**src/rtl/gate_test_seq_pkg.sv**
```systemverilog
// Shared types and constants for the gate test sequencer: FSM states,
// LFSR taps and MISR polynomial/seed.
package gate_test_seq_pkg;
    localparam int LFSR_W      = 11;
    localparam int MISR_W      = 16;
    localparam int DOUT_W      = 10;
    localparam int LFSR_TAP_HI = 10;
    localparam int LFSR_TAP_LO = 8;

    localparam logic [MISR_W-1:0] MISR_POLY = 16'h1021;
    localparam logic [MISR_W-1:0] MISR_SEED = 16'hFFFF;

    typedef enum logic [2:0] {
        ST_IDLE,
        ST_APPLY,
        ST_SETTLE,
        ST_CAPTURE,
        ST_DONE
    } state_e;

    function automatic logic [LFSR_W-1:0] lfsr_step(input logic [LFSR_W-1:0] s);
        return {s[LFSR_W-2:0], s[LFSR_TAP_HI] ^ s[LFSR_TAP_LO]};
    endfunction
endpackage

```
**src/rtl/gate_test_seq_if.sv**
```systemverilog
// Control and gate-model bus of the sequencer. With GATE_TEST_SEQ_CHECK_EN
// defined it also carries the expected signature and the pass flag.
interface gate_test_seq_if;
    import gate_test_seq_pkg::*;

    logic                start;
    logic                abort;
    logic [LFSR_W-1:0]   dut_in;
    logic [DOUT_W-1:0]   dut_out;
    logic                busy;
    logic                done;
    logic [MISR_W-1:0]   signature;
    logic [15:0]         pat_cnt;
`ifdef GATE_TEST_SEQ_CHECK_EN
    logic [MISR_W-1:0]   expected;
    logic                pass;

    modport master (output start, abort, dut_out, expected,
                    input  dut_in, busy, done, signature, pat_cnt, pass);
    modport slave  (input  start, abort, dut_out, expected,
                    output dut_in, busy, done, signature, pat_cnt, pass);
`else
    modport master (output start, abort, dut_out,
                    input  dut_in, busy, done, signature, pat_cnt);
    modport slave  (input  start, abort, dut_out,
                    output dut_in, busy, done, signature, pat_cnt);
`endif
endinterface

```
**src/rtl/gate_test_seq_misr.sv**
```systemverilog
// 16-bit MISR compacting the 10-bit gate response; nxt is the value the
// register takes on a step, exposed so the top can latch it alongside.
module gate_test_misr
    import gate_test_seq_pkg::*;
(
    input  logic              clk,
    input  logic              rst,
    input  logic              load,
    input  logic              step,
    input  logic [DOUT_W-1:0] data,
    output logic [MISR_W-1:0] nxt
);
    logic [MISR_W-1:0] misr_q, misr_d;

    always_comb begin
        nxt = {misr_q[MISR_W-2:0], 1'b0}
            ^ (misr_q[MISR_W-1] ? MISR_POLY : '0)
            ^ {{(MISR_W-DOUT_W){1'b0}}, data};
        misr_d = misr_q;
        if (load)      misr_d = MISR_SEED;
        else if (step) misr_d = nxt;
    end

    always_ff @(posedge clk) begin
        if (rst) misr_q <= MISR_SEED;
        else     misr_q <= misr_d;
    end
endmodule

```
**src/rtl/gate_test_seq.sv**
```systemverilog
// Pattern sequencer: LFSR stimulus into a gate model, MISR over its outputs.
// Optional GATE_TEST_SEQ_CHECK_EN adds an expected-signature compare (pass).
module gate_test_seq
    import gate_test_seq_pkg::*;
#(
    parameter int                NUM_PATTERNS  = 1024,
    parameter int                SETTLE_CYCLES = 2,
    parameter logic [LFSR_W-1:0] SEED          = 11'h001
) (
    input logic           clk,
    input logic           rst,
    gate_test_seq_if.slave io
);
    localparam logic [3:0]  SETTLE_LAST = 4'((SETTLE_CYCLES > 0) ? SETTLE_CYCLES - 1 : 0);
    localparam logic [16:0] PAT_TOTAL   = 17'(NUM_PATTERNS);

    state_e            state_q, state_d;
    logic [LFSR_W-1:0] lfsr_q, lfsr_d;
    logic [15:0]       pat_cnt_q, pat_cnt_d;
    logic [3:0]        settle_q, settle_d;
    logic [MISR_W-1:0] signature_q, signature_d;
    logic              misr_load, misr_step;
    logic [MISR_W-1:0] misr_nxt;
    logic              busy;
    logic              last_pat;
`ifdef GATE_TEST_SEQ_CHECK_EN
    logic              pass_q, pass_d;
`endif

    assign busy     = (state_q == ST_APPLY) || (state_q == ST_SETTLE) || (state_q == ST_CAPTURE);
    assign last_pat = ({1'b0, pat_cnt_q} + 17'd1) == PAT_TOTAL;

    always_comb begin
        state_d     = state_q;
        lfsr_d      = lfsr_q;
        pat_cnt_d   = pat_cnt_q;
        settle_d    = settle_q;
        signature_d = signature_q;
        misr_load   = 1'b0;
        misr_step   = 1'b0;
`ifdef GATE_TEST_SEQ_CHECK_EN
        pass_d      = pass_q;
`endif
        case (state_q)
            ST_IDLE: begin
                if (io.start) begin
                    state_d   = ST_APPLY;
                    lfsr_d    = SEED;
                    pat_cnt_d = '0;
                    settle_d  = '0;
                    misr_load = 1'b1;
`ifdef GATE_TEST_SEQ_CHECK_EN
                    pass_d    = 1'b0;
`endif
                end
            end
            ST_APPLY: begin
                settle_d = '0;
                state_d  = (SETTLE_CYCLES > 0) ? ST_SETTLE : ST_CAPTURE;
            end
            ST_SETTLE: begin
                if (settle_q == SETTLE_LAST) state_d  = ST_CAPTURE;
                else                         settle_d = settle_q + 4'd1;
            end
            ST_CAPTURE: begin
                misr_step = 1'b1;
                lfsr_d    = lfsr_step(lfsr_q);
                pat_cnt_d = pat_cnt_q + 16'd1;
                if (last_pat) begin
                    // latch the final MISR value so it is already valid during DONE
                    state_d     = ST_DONE;
                    signature_d = misr_nxt;
`ifdef GATE_TEST_SEQ_CHECK_EN
                    pass_d      = (misr_nxt == io.expected);
`endif
                end else begin
                    state_d = ST_APPLY;
                end
            end
            ST_DONE:  state_d = ST_IDLE;
            default:  state_d = ST_IDLE;
        endcase

        // abort wins over every transition and discards the partial capture
        if (io.abort && busy) begin
            state_d     = ST_IDLE;
            lfsr_d      = lfsr_q;
            pat_cnt_d   = pat_cnt_q;
            settle_d    = settle_q;
            signature_d = signature_q;
            misr_step   = 1'b0;
`ifdef GATE_TEST_SEQ_CHECK_EN
            pass_d      = pass_q;
`endif
        end
    end

    always_ff @(posedge clk) begin
        if (rst) begin
            state_q     <= ST_IDLE;
            lfsr_q      <= SEED;
            pat_cnt_q   <= '0;
            settle_q    <= '0;
            signature_q <= '0;
`ifdef GATE_TEST_SEQ_CHECK_EN
            pass_q      <= 1'b0;
`endif
        end else begin
            state_q     <= state_d;
            lfsr_q      <= lfsr_d;
            pat_cnt_q   <= pat_cnt_d;
            settle_q    <= settle_d;
            signature_q <= signature_d;
`ifdef GATE_TEST_SEQ_CHECK_EN
            pass_q      <= pass_d;
`endif
        end
    end

    gate_test_misr u_misr (
        .clk  (clk),
        .rst  (rst),
        .load (misr_load),
        .step (misr_step),
        .data (io.dut_out),
        .nxt  (misr_nxt)
    );

    assign io.busy      = busy;
    assign io.done      = (state_q == ST_DONE);
    assign io.dut_in    = busy ? lfsr_q : '0;
    assign io.signature = signature_q;
    assign io.pat_cnt   = pat_cnt_q;
`ifdef GATE_TEST_SEQ_CHECK_EN
    assign io.pass      = pass_q;
`endif
endmodule

```
**src/flat_wrapper.sv**
```systemverilog
// flat-port wrapper written by rule: the top's interface ports become plain ports
module gate_test_seq_flat import gate_test_seq_pkg::*;
#(
    parameter int                NUM_PATTERNS  = 1024,
    parameter int                SETTLE_CYCLES = 2,
    parameter logic [LFSR_W-1:0] SEED          = 11'h001
)
  (clk, rst, io_start, io_abort, io_dut_out, io_dut_in, io_busy, io_done, io_signature, io_pat_cnt);
  gate_test_seq_if io_i ();
  input logic clk;
  input logic rst;
  input wire logic [$bits(io_i.start)-1:0] io_start;
  input wire logic [$bits(io_i.abort)-1:0] io_abort;
  input wire logic [$bits(io_i.dut_out)-1:0] io_dut_out;
  output wire logic [$bits(io_i.dut_in)-1:0] io_dut_in;
  output wire logic [$bits(io_i.busy)-1:0] io_busy;
  output wire logic [$bits(io_i.done)-1:0] io_done;
  output wire logic [$bits(io_i.signature)-1:0] io_signature;
  output wire logic [$bits(io_i.pat_cnt)-1:0] io_pat_cnt;
  assign io_i.start = io_start;
  assign io_i.abort = io_abort;
  assign io_i.dut_out = io_dut_out;
  assign io_dut_in = io_i.dut_in;
  assign io_busy = io_i.busy;
  assign io_done = io_i.done;
  assign io_signature = io_i.signature;
  assign io_pat_cnt = io_i.pat_cnt;
  gate_test_seq #(.NUM_PATTERNS(NUM_PATTERNS), .SETTLE_CYCLES(SETTLE_CYCLES), .SEED(SEED)) u_core (.clk(clk), .rst(rst), .io(io_i));
endmodule
```
**config.mk**
```make
export PLATFORM = ihp-sg13g2
export DESIGN_NAME = gate_test_seq_flat
export DESIGN_NICKNAME = d
export VERILOG_FILES = /design/src/rtl/gate_test_seq_pkg.sv /design/src/rtl/gate_test_seq_if.sv /design/src/rtl/gate_test_seq_misr.sv /design/src/rtl/gate_test_seq.sv /design/src/flat_wrapper.sv
export SDC_FILE = /design/constraint.sdc
export NUM_CORES = 1
export LEC_CHECK = 0
export BUFFER_PORTS_ARGS = -buffer_cell sg13g2_buf_2
export CAP_MARGIN = 20
export CORE_ASPECT_RATIO = 0.8
export CORE_MARGIN = 18
export CORE_UTILIZATION = 40
export CTS_BUF_LIST = sg13g2_buf_16
export CTS_CLUSTER_DIAMETER = 30
export DETAILED_ROUTE_END_ITERATION = 12
export GPL_TIMING_DRIVEN = 0
export HOLD_SLACK_MARGIN = 0.12
export PLACE_DENSITY_LB_ADDON = 0.12
export SLEW_MARGIN = 20
export SYNTH_ARGS = -nofsm -noshare
export SYNTH_HDL_FRONTEND = slang
export SYNTH_SLANG_ARGS = --single-unit
```
**constraint.sdc**
```tcl
create_clock -name clk -period 2.9 [get_ports clk]
set_input_delay 0.58 -clock clk [delete_from_list [all_inputs] [get_ports clk]]
set_output_delay 0.58 -clock clk [all_outputs]
set_load 0.005 [all_outputs]
```
==> metrics, run 1 <==
DR iter-0 viols=172; Initial Util=41.60%; initial antenna violation count=0; post-synthesis register bit count=66; Clock Skews=0.006175 ns; global route overflow=0; Rows=28; Metal2 Wirelength=5.514 mm; footprint of the multi-input gates=0.002556 mm^2; fin. max-slew vios=0; Detailed Routing Iterations Pass 1=4; Clk Latency, worst-skew pair=0.21 ns; final setup TNS=0 ns; number of global-route vias before repair=2973; Setup Fix Bufs, Post-CTS=0; via count=2810; Static Leak=451.5 nW; Worst R2R End=u_core.io.signature[12]; Clock transition at path regs=0.02 ns; Peak VDD IR=4582 uV; Post-synth top flop=dfrbpq_1; Synth cell types=32; RR Startpoint=u_core.io.pat_cnt[0]; Hold Crit Start=u_core.io.signature[13]; H-Tree Depth=4; Final nets=533; Worst R2R Path Depth=7; largest net degree at the start of global routing=17; worst hold path class=flip-flop to flip-flop; failing checks=max-fanout violations; CTS Buffer Depth=2; GRT Total Usage=6.368%; TAP cells=0; FF+latch area=0.003233 mm^2; max-cap violations=0; Worst-Margin Slew=0.3171 ns; crit path capture type=output pin; slowest stage delay, CP=0.26 ns; Tmin final=1.780 ns; Sink Count=66; Syn Inst Count=362; DRT antenna net count=0; Worst EP required=2.32 ns; DRC violations left=0; post-cts sizing count=0; Syn Std Cell Area=0.006002 mm^2; WL/cell=21.18 um; synth warn=1; via density per instance=5.292; P&R area growth vs syn=32.56%; Metal3 routed WL=5.616 mm; Ports=59; core area=0.01443 mm^2; PwrDens=313.0 mW/mm^2; Critical Path Fanout Max=8; crit path launch type=flip-flop; PortBufs=58; CTS Hold Buffers Added=0; height of the die=145.6 um; Seq/Total Area, Yosys=53.87%; max-fanout violation count=1; slew margin rel.=87.35%; hold depth=2; CTS tree=built; reg2reg setup slack=1.24 ns; first-pass GRT wire length=18.27 mm; status=finished, violations left; # fillers=813; most frequent cells in the layout=nand2_1 (66), dfrbpq_1 (66), tiehi (66); crit-path cells=nor2_1 -> nor2_1 -> buf_1 -> buf_1 -> and2_1 -> buf_2; hold endpoint=u_core.io.signature[13]; Post-DP HPWL=8.708 mm; count of final hold-check violations=0; Slowest-stage cell, CP=dfrbpq_1; Post-Route WL=11.25 mm; WS Path Type=flip-flop to output pin; share of layout cells above drive strength 1=19.40%; Max Freq=561.9 MHz; data arrival time of the worst path=1.20 ns; Die Span X=173.0 um; # diodes=0; Setup Viol. Count Final=0; clk root buf=buf_16; die area=0.02518 mm^2; synthesized area per cell=16.58 um^2; CTS Buf Count=17; fin crit share=61.37%; Overall Power=2.490 mW; Metal4 WL=115 um; RSZ-0062 raised after global routing=no; gp weighted congestion=0.4827
==> state kept, by name, indices dropped and copies added, names as in the netlist <==
signal,count
u_core.io.pat_cnt,16
u_core.io.signature,16
u_core.u_misr.misr_q,16
u_core.lfsr_q,11
u_core.settle_q,4
u_core.state_q,3
==> synth_stat cells, types with 5 or more instances <==
master / count / share of area (%)
nand4_1: 6 / 1.1
inv_1: 10 / 0.91
a21oi_2: 10 / 2.4
nor2_1: 27 / 3.3
nor2b_1: 6 / 0.91
a21oi_1: 13 / 2.0
buf_1: 13 / 1.6
and2_1: 23 / 3.5
a22oi_1: 12 / 2.2
xor2_1: 15 / 3.6
nand3_1: 25 / 3.8
dfrbpq_1: 66 / 54
nor3_1: 7 / 1.1
nand2_2: 11 / 2.0
xnor2_1: 5 / 1.2
o21ai_1: 21 / 3.2
nand2_1: 66 / 8.0
==> metrics by stage <==
step | hold WS (ns) | util, % | area [um^2] | instances | setup slack, ns
2_1_floorplan | 0.2808 | - | 6474 | 427 | 1.527
3_3_place_gp | 0.2847 | 48.52 | 7000 | 485 | 1.178
3_5_place_dp | 0.2892 | 49.27 | 7109 | 500 | 0.9159
4_1_cts | 0.2959 | 55.14 | 7956 | 531 | 1.075
5_1_grt | 0.3150 | 55.14 | 7956 | 531 | 0.9552
6_report | 0.2903 | 55.14 | 7956 | 531 | 1.120
==> final cells by class <==
cell class / count / share of cell area, %
tie: 66 / 6.021
buffer: 17 / 1.893
multi-input combinational: 268 / 32.13
clock buffer: 17 / 9.692
timing repair buffer: 73 / 7.982
inverter: 10 / 0.6842
sequential: 66 / 40.64
clock inverter: 14 / 0.9578
==> routing by layer <==
layer,GRT usage [%],vias to the layer above,share of wire [%]
Metal5,0,-,0
Metal4,0,0,1.0
Metal3,11.22,22,50
Metal2,14.63,1249,49
Metal1,-,1539,-
==> kinds of logic after synthesis <==
| logic type | count (synthesis) | share of synthesized area, % |
|---|---|---|
| AND/OR/NAND/NOR | 187 | 26.85 |
| flip-flops | 66 | 53.87 |
| multiplexers | 1 | 0.3023 |
| AO/OA/AOI/OAI | 60 | 10.60 |
| buffers and inverters | 27 | 3.416 |
| XOR/XNOR | 20 | 4.837 |
| other | 1 | 0.1209 |
==> worst max-delay path by stage <==
stage,startpoint,end,slack [ns],cells past startpoint
6_report,u_core.state_q[1],io_dut_in[9],1.12,6
5_1_grt,u_core.state_q[1],io_dut_in[9],0.96,6
4_1_cts,u_core.state_q[0],io_dut_in[9],1.08,6
3_5_place_dp,io_abort,u_core.io.signature[12],0.92,8
3_3_place_gp,io_abort,u_core.io.signature[3],1.18,7
2_1_floorplan,io_start,u_core.io.pat_cnt[4],1.53,6
==> where the power goes <==
group          internal, mW  switching, mW
logic                0.0256         0.0527
registers              1.21        0.00364
clock network         0.859          0.344
total                  2.09          0.400
==> worst max-delay path, delay by kind of cell (launching register included) <==
kind	cells	cell delay, ns
buffers and inverters	3	0.37
AND/OR/NAND/NOR	3	0.37
flip-flops	1	0.26
Note: power is estimated with default switching activity, not from simulation.
==> run 2: changes to the inputs <==
- clock period: 2.9 -> 1.7 ns (I/O delays scaled with it)
==> metrics, run 2 (synthesis gave the netlist of run 1 again) <==
number of global-route vias before repair=2973 (unchanged); Util after Layout=55.36% (+0.21 points); via density per instance=5.219 (-1.4%); TAP cells=0 (unchanged); GRT Total Usage=6.368% (unchanged); RSZ-0062 raised after global routing=no; Post-DP HPWL=8.708 mm (unchanged); Detailed Routing Iterations Pass 1=4 (unchanged); slew margin rel.=88.38% (+1.0 points); # fillers=814 (+0.12%); max-cap violations=0 (unchanged); Final nets=537 (+0.75%); Worst EP required=1.79 ns (-0.53 ns); status=finished, violations left; CTS Buffer Depth=2 (unchanged); die area=0.02518 mm^2 (unchanged); data arrival time of the worst path=1.63 ns (+0.43 ns); PortBufs=58 (unchanged); Tmin final=1.545 ns; WL/cell=21.12 um (-0.28%); global route overflow=0 (unchanged); Clk Latency, worst-skew pair=0.21 ns (about the same); hold endpoint=u_core.io.signature[13]; failing checks=max-fanout violations; gp weighted congestion=0.4827 (unchanged); via count=2792 (-0.64%); RR Startpoint=u_core.state_q[0]; DR iter-0 viols=136 (-21%); clk root buf=buf_16; Worst-Margin Slew=0.2914 ns (-0.02568 ns); # diodes=0 (unchanged); Sink Count=66 (unchanged); Max Freq=647.4 MHz; worst hold path class=flip-flop to flip-flop; Static Leak=449.3 nW (-0.49%); hold depth=2 (unchanged); WS Path Type=flip-flop to flip-flop; Die Span X=173.0 um (unchanged); CTS Buf Count=17 (unchanged); Ports=59 (unchanged); DRT antenna net count=0 (unchanged); crit path launch type=flip-flop; Hold Crit Start=u_core.io.signature[13]; Worst R2R End=u_core.lfsr_q[8]; Placed Cells=500 (unchanged); reg2reg setup slack=0.16 ns (-1.08 ns); Clock transition at path regs=0.02 ns (about the same); Clock Skews=0.005605 ns (-0.0005701 ns); initial antenna violation count=0 (unchanged); Overall Power=4.249 mW (+71%); CTS tree=built; Rows=28 (unchanged); Post-Route WL=11.30 mm (+0.47%); height of the die=145.6 um (unchanged); max-fanout violation count=1 (unchanged); most frequent cells in the layout=nand2_1 (66), dfrbpq_1 (66), tiehi (66); Worst R2R Path Depth=8 (+1); Place WS=-0.04409 ns (-0.9600 ns); Peak VDD IR=7821 uV (+71%); DRC violations left=0 (unchanged); share of layout cells above drive strength 1=19.44% (+0.042 points); P&R area growth vs syn=33.07%; crit path capture type=flip-flop; fin crit share=90.86%; Non-Filler Instances=535 (+0.75%); count of final hold-check violations=0 (unchanged); first-pass GRT wire length=18.27 mm (unchanged); H-Tree Depth=4 (unchanged); Setup Viol. Count Final=0 (unchanged); Final WS setup=0.1553 ns (-0.9649 ns); Initial Util=41.60% (unchanged); fin. max-slew vios=0 (unchanged); largest net degree at the start of global routing=17 (unchanged); core area=0.01443 mm^2 (unchanged); PwrDens=532.0 mW/mm^2 (+70%); Critical Path Fanout Max=8 (unchanged)
run 2: metrics by stage:
step	area, um^2	hold WS, ns	setup TNS [ns]
global route	7987	0.2893	0
CTS	7956	0.2835	0
finish	7987	0.2903	0
global placement	7000	0.2847	0
floorplan	6474	0.2808	0
detailed placement	7109	0.2892	-0.3022
run 2: layout make-up:
class / count / area (um^2) / area share [%]
tie: 66 / 479.0 / 5.997
sequential: 66 / 3233 / 40.48
inverter: 10 / 54.43 / 0.6815
timing repair buffer: 77 / 665.9 / 8.337
clock inverter: 14 / 76.20 / 0.9541
multi-input combinational: 268 / 2556 / 32.01
buffer: 17 / 150.6 / 1.886
clock buffer: 17 / 771.1 / 9.655
run 2: worst max-delay path by stage:
stage | start | to | slack (ns) | cells past startpoint
6_report | u_core.state_q[0] | u_core.lfsr_q[8] | 0.16 | 8
4_1_cts | u_core.io.pat_cnt[0] | u_core.io.signature[12] | 0.005 | 7
5_1_grt | u_core.state_q[0] | u_core.lfsr_q[9] | 0.02 | 8
3_5_place_dp | io_abort | u_core.io.signature[12] | -0.04 | 8
3_3_place_gp | u_core.io.pat_cnt[0] | u_core.io.signature[12] | 0.22 | 7
2_1_floorplan | u_core.io.pat_cnt[2] | u_core.io.signature[12] | 0.54 | 6
run 2: what timing repair did:
item | 4_1_cts | 5_1_grt
setup endpoints to repair | 0 | 14
gates resized for setup | 0 | 1
setup buffers | 0 | 4
hold buffers | 0 | 0
run 2: worst max-delay path, cell delays in order (launching register included):
cell and delay, ns:
dfrbpq_1 0.26, nor2b_1 0.22, and2_1 0.15, buf_2 0.09
buf_1 0.17, buf_1 0.15, buf_1 0.21, a22oi_1 0.12
nor2_1 0.06
run 2: power by group:
| group | switching, mW | total (mW) | internal [mW] |
|---|---|---|---|
| logic | 0.0899 | 0.134 | 0.0444 |
| registers | 0.00636 | 2.06 | 2.06 |
| clock network | 0.587 | 2.05 | 1.46 |
| total | 0.684 | 4.25 | 3.56 |
run 2: layer usage:
layer,GRT usage (%),wire [um],part of all wire [%],up-vias
Metal5,0,0,0,-
Metal2,14.63,5630,50,1220
Metal4,0,103,0.91,0
Metal3,11.22,5566,49,24
Metal1,-,-,-,1548
==> run 3: changes to the inputs <==
- CTS_BUF_LIST: sg13g2_buf_16 -> unset
==> metrics, run 3 (synthesis gave the netlist of run 1 again) <==
status=finished, violations left; failing checks=max-fanout violations; WS Path Type=flip-flop to output pin; Setup Viol. Count Final=0 (unchanged); Initial Util=41.60% (unchanged); GRT Total Usage=6.306% (-0.062 points); PortBufs=58 (unchanged); reg2reg setup slack=0.22 ns (+0.06 ns); Hold WS=0.1655 ns (-0.1249 ns); # diodes=0 (unchanged); Peak VDD IR=7940 uV (+1.5%); # fillers=844 (+3.7%); CP top delay family=buffers and inverters; Final nets=537 (unchanged); Clk Latency, worst-skew pair=0.33 ns (+0.12 ns); data arrival time of the worst path=1.18 ns (-0.45 ns); Worst-Margin Slew=0.2962 ns (+0.004751 ns); most frequent CP cell=buf_2; count of final hold-check violations=0 (unchanged); worst hold path class=primary input to flip-flop; switching share of total power=16.75% (+0.66 points); hold endpoint=u_core.state_q[1]; share of layout cells above drive strength 1=20.00% (+0.56 points); gp weighted congestion=0.4827 (unchanged); Sink Count=66 (unchanged); clk root buf=buf_4; footprint of the multi-input gates=0.002560 mm^2 (+0.14%); CTS Buffer Depth=2 (unchanged); switching power=569.4 uW (-17%); RSZ-0062 raised after global routing=no; core area=0.01443 mm^2 (unchanged); initial antenna violation count=0 (unchanged); Critical Path Fanout Max=8 (unchanged); final setup TNS=0 ns (unchanged); Post-Route WL=11.28 mm (-0.18%); DRT antenna net count=0 (unchanged); Setup crit start=u_core.state_q[1]; fin crit share=89.16% (-1.7 points); crit path launch type=flip-flop; CTS Buf Count=17 (unchanged); largest net degree at the start of global routing=17 (unchanged); first-pass GRT wire length=18.14 mm (-0.67%); WP buf/inv=3 (-1); slowest stage delay, CP=0.23 ns (-0.03 ns); WL/cell=21.08 um (-0.18%); die area=0.02518 mm^2 (unchanged); Clock Power Share=35.5% (-13 points); number of global-route vias before repair=2970 (-0.10%); Ports=59 (unchanged); max-fanout violation count=1 (unchanged); Worst R2R End=u_core.lfsr_q[8]; global route overflow=0 (unchanged); RR Startpoint=u_core.state_q[0]; PwrDens=446.5 mW/mm^2 (-16%); Pint=2.830 mW (-21%); Worst R2R Path Depth=8 (unchanged); Non-Filler Instances=535 (unchanged); Detailed Routing Iterations Pass 1=4 (unchanged); H-Tree Depth=4 (unchanged); DR iter-0 viols=142 (+4.4%); Clock transition at path regs=0.03 ns (about the same); fin. max-slew vios=0 (unchanged); CTS Hold Buffers Added=0 (unchanged); P&R area growth vs syn=26.87%; FF+latch area=0.003237 mm^2 (+0.11%); Util after Layout=52.78% (-2.6 points); crit path capture type=output pin; Tmin final=1.516 ns (-0.02893 ns); DRC violations left=0 (unchanged); via density per instance=5.275 (+1.1%); combinational power share=4.0% (+0.8 points); Post-DP HPWL=8.708 mm (unchanged); height of the die=145.6 um (unchanged); Rows=28 (unchanged); TAP cells=0 (unchanged); Clock Skews=0.002251 ns (-0.003354 ns); CTS tree=built; hold depth=2 (unchanged); Hold Crit Start=io_abort; slew margin rel.=88.19% (-0.19 points); via count=2822 (+1.1%); Placed Cells=500 (unchanged); Seq pwr share=60.5% (+12 points); Die Span X=173.0 um (unchanged); Worst EP required=1.36 ns (-0.43 ns); Static Leak=460.3 nW (+2.5%); crit-path cells=nor2_1 -> nor2_2 -> buf_1 -> buf_2 -> and2_1 -> buf_2; Slowest-stage cell, CP=dfrbpq_2; max-cap violations=0 (unchanged); Max Freq=659.7 MHz (+1.9%); most frequent cells in the layout=nand2_1 (66), tiehi (66), dfrbpq_1 (64)
[run 3: worst max path at each step]
stage,depth (start not counted),slack (ns),to
floorplan,6,0.54,u_core.io.signature[12]
CTS,6,0.04,io_dut_in[9]
global route,6,0.06,io_dut_in[9]
global placement,7,0.22,u_core.io.signature[12]
finish,6,0.18,io_dut_in[9]
detailed placement,8,-0.04,u_core.io.signature[12]
[run 3: power by group through the flow]
stage | logic (mW) | clock network (mW) | registers (mW)
after floorplan | 0.0840 | 0 | 2.08
after global placement | 0.124 | 0 | 2.08
after detailed placement | 0.132 | 0 | 2.08
after CTS | 0.134 | 1.24 | 2.06
after global routing | 0.153 | 1.31 | 2.06
final | 0.135 | 1.21 | 2.06
[run 3: repair_timing]
item | 4_1_cts | 5_1_grt
cloned | 0 | 0
gates resized for setup | 1 | 3
hold endpoints to repair | 0 | 0
setup endpoints to repair | 9 | 15
setup buffers | 1 | 3
pin swaps | 1 | 1
[run 3: cell type report]
class | instances | share of cell area, %
Clock buffer | 17 | 5.147
Sequential cell | 66 | 42.51
Inverter | 10 | 0.7148
Multi-Input combinational cell | 268 | 33.62
Tie cell | 66 | 6.290
Clock inverter | 14 | 1.001
Timing Repair Buffer | 77 | 8.744
Buffer | 17 | 1.978
[run 3: metal layers]
layer	global-route usage [%]	vias up	wire, um
Metal2	14.23	1244	5489
Metal3	11.30	35	5628
Metal4	0	0	162
Metal1	-	1543	-
Metal5	0	-	0
[run 3: per-stage QoR]
step | instance area [um^2] | total power, mW | setup slack (ns)
global placement | 7000 | 2.201 | 0.2162
finish | 7615 | 3.400 | 0.1842
global route | 7615 | 3.516 | 0.06210
detailed placement | 7109 | 2.210 | -0.04409
floorplan | 6474 | 2.160 | 0.5418
CTS | 7588 | 3.425 | 0.03852
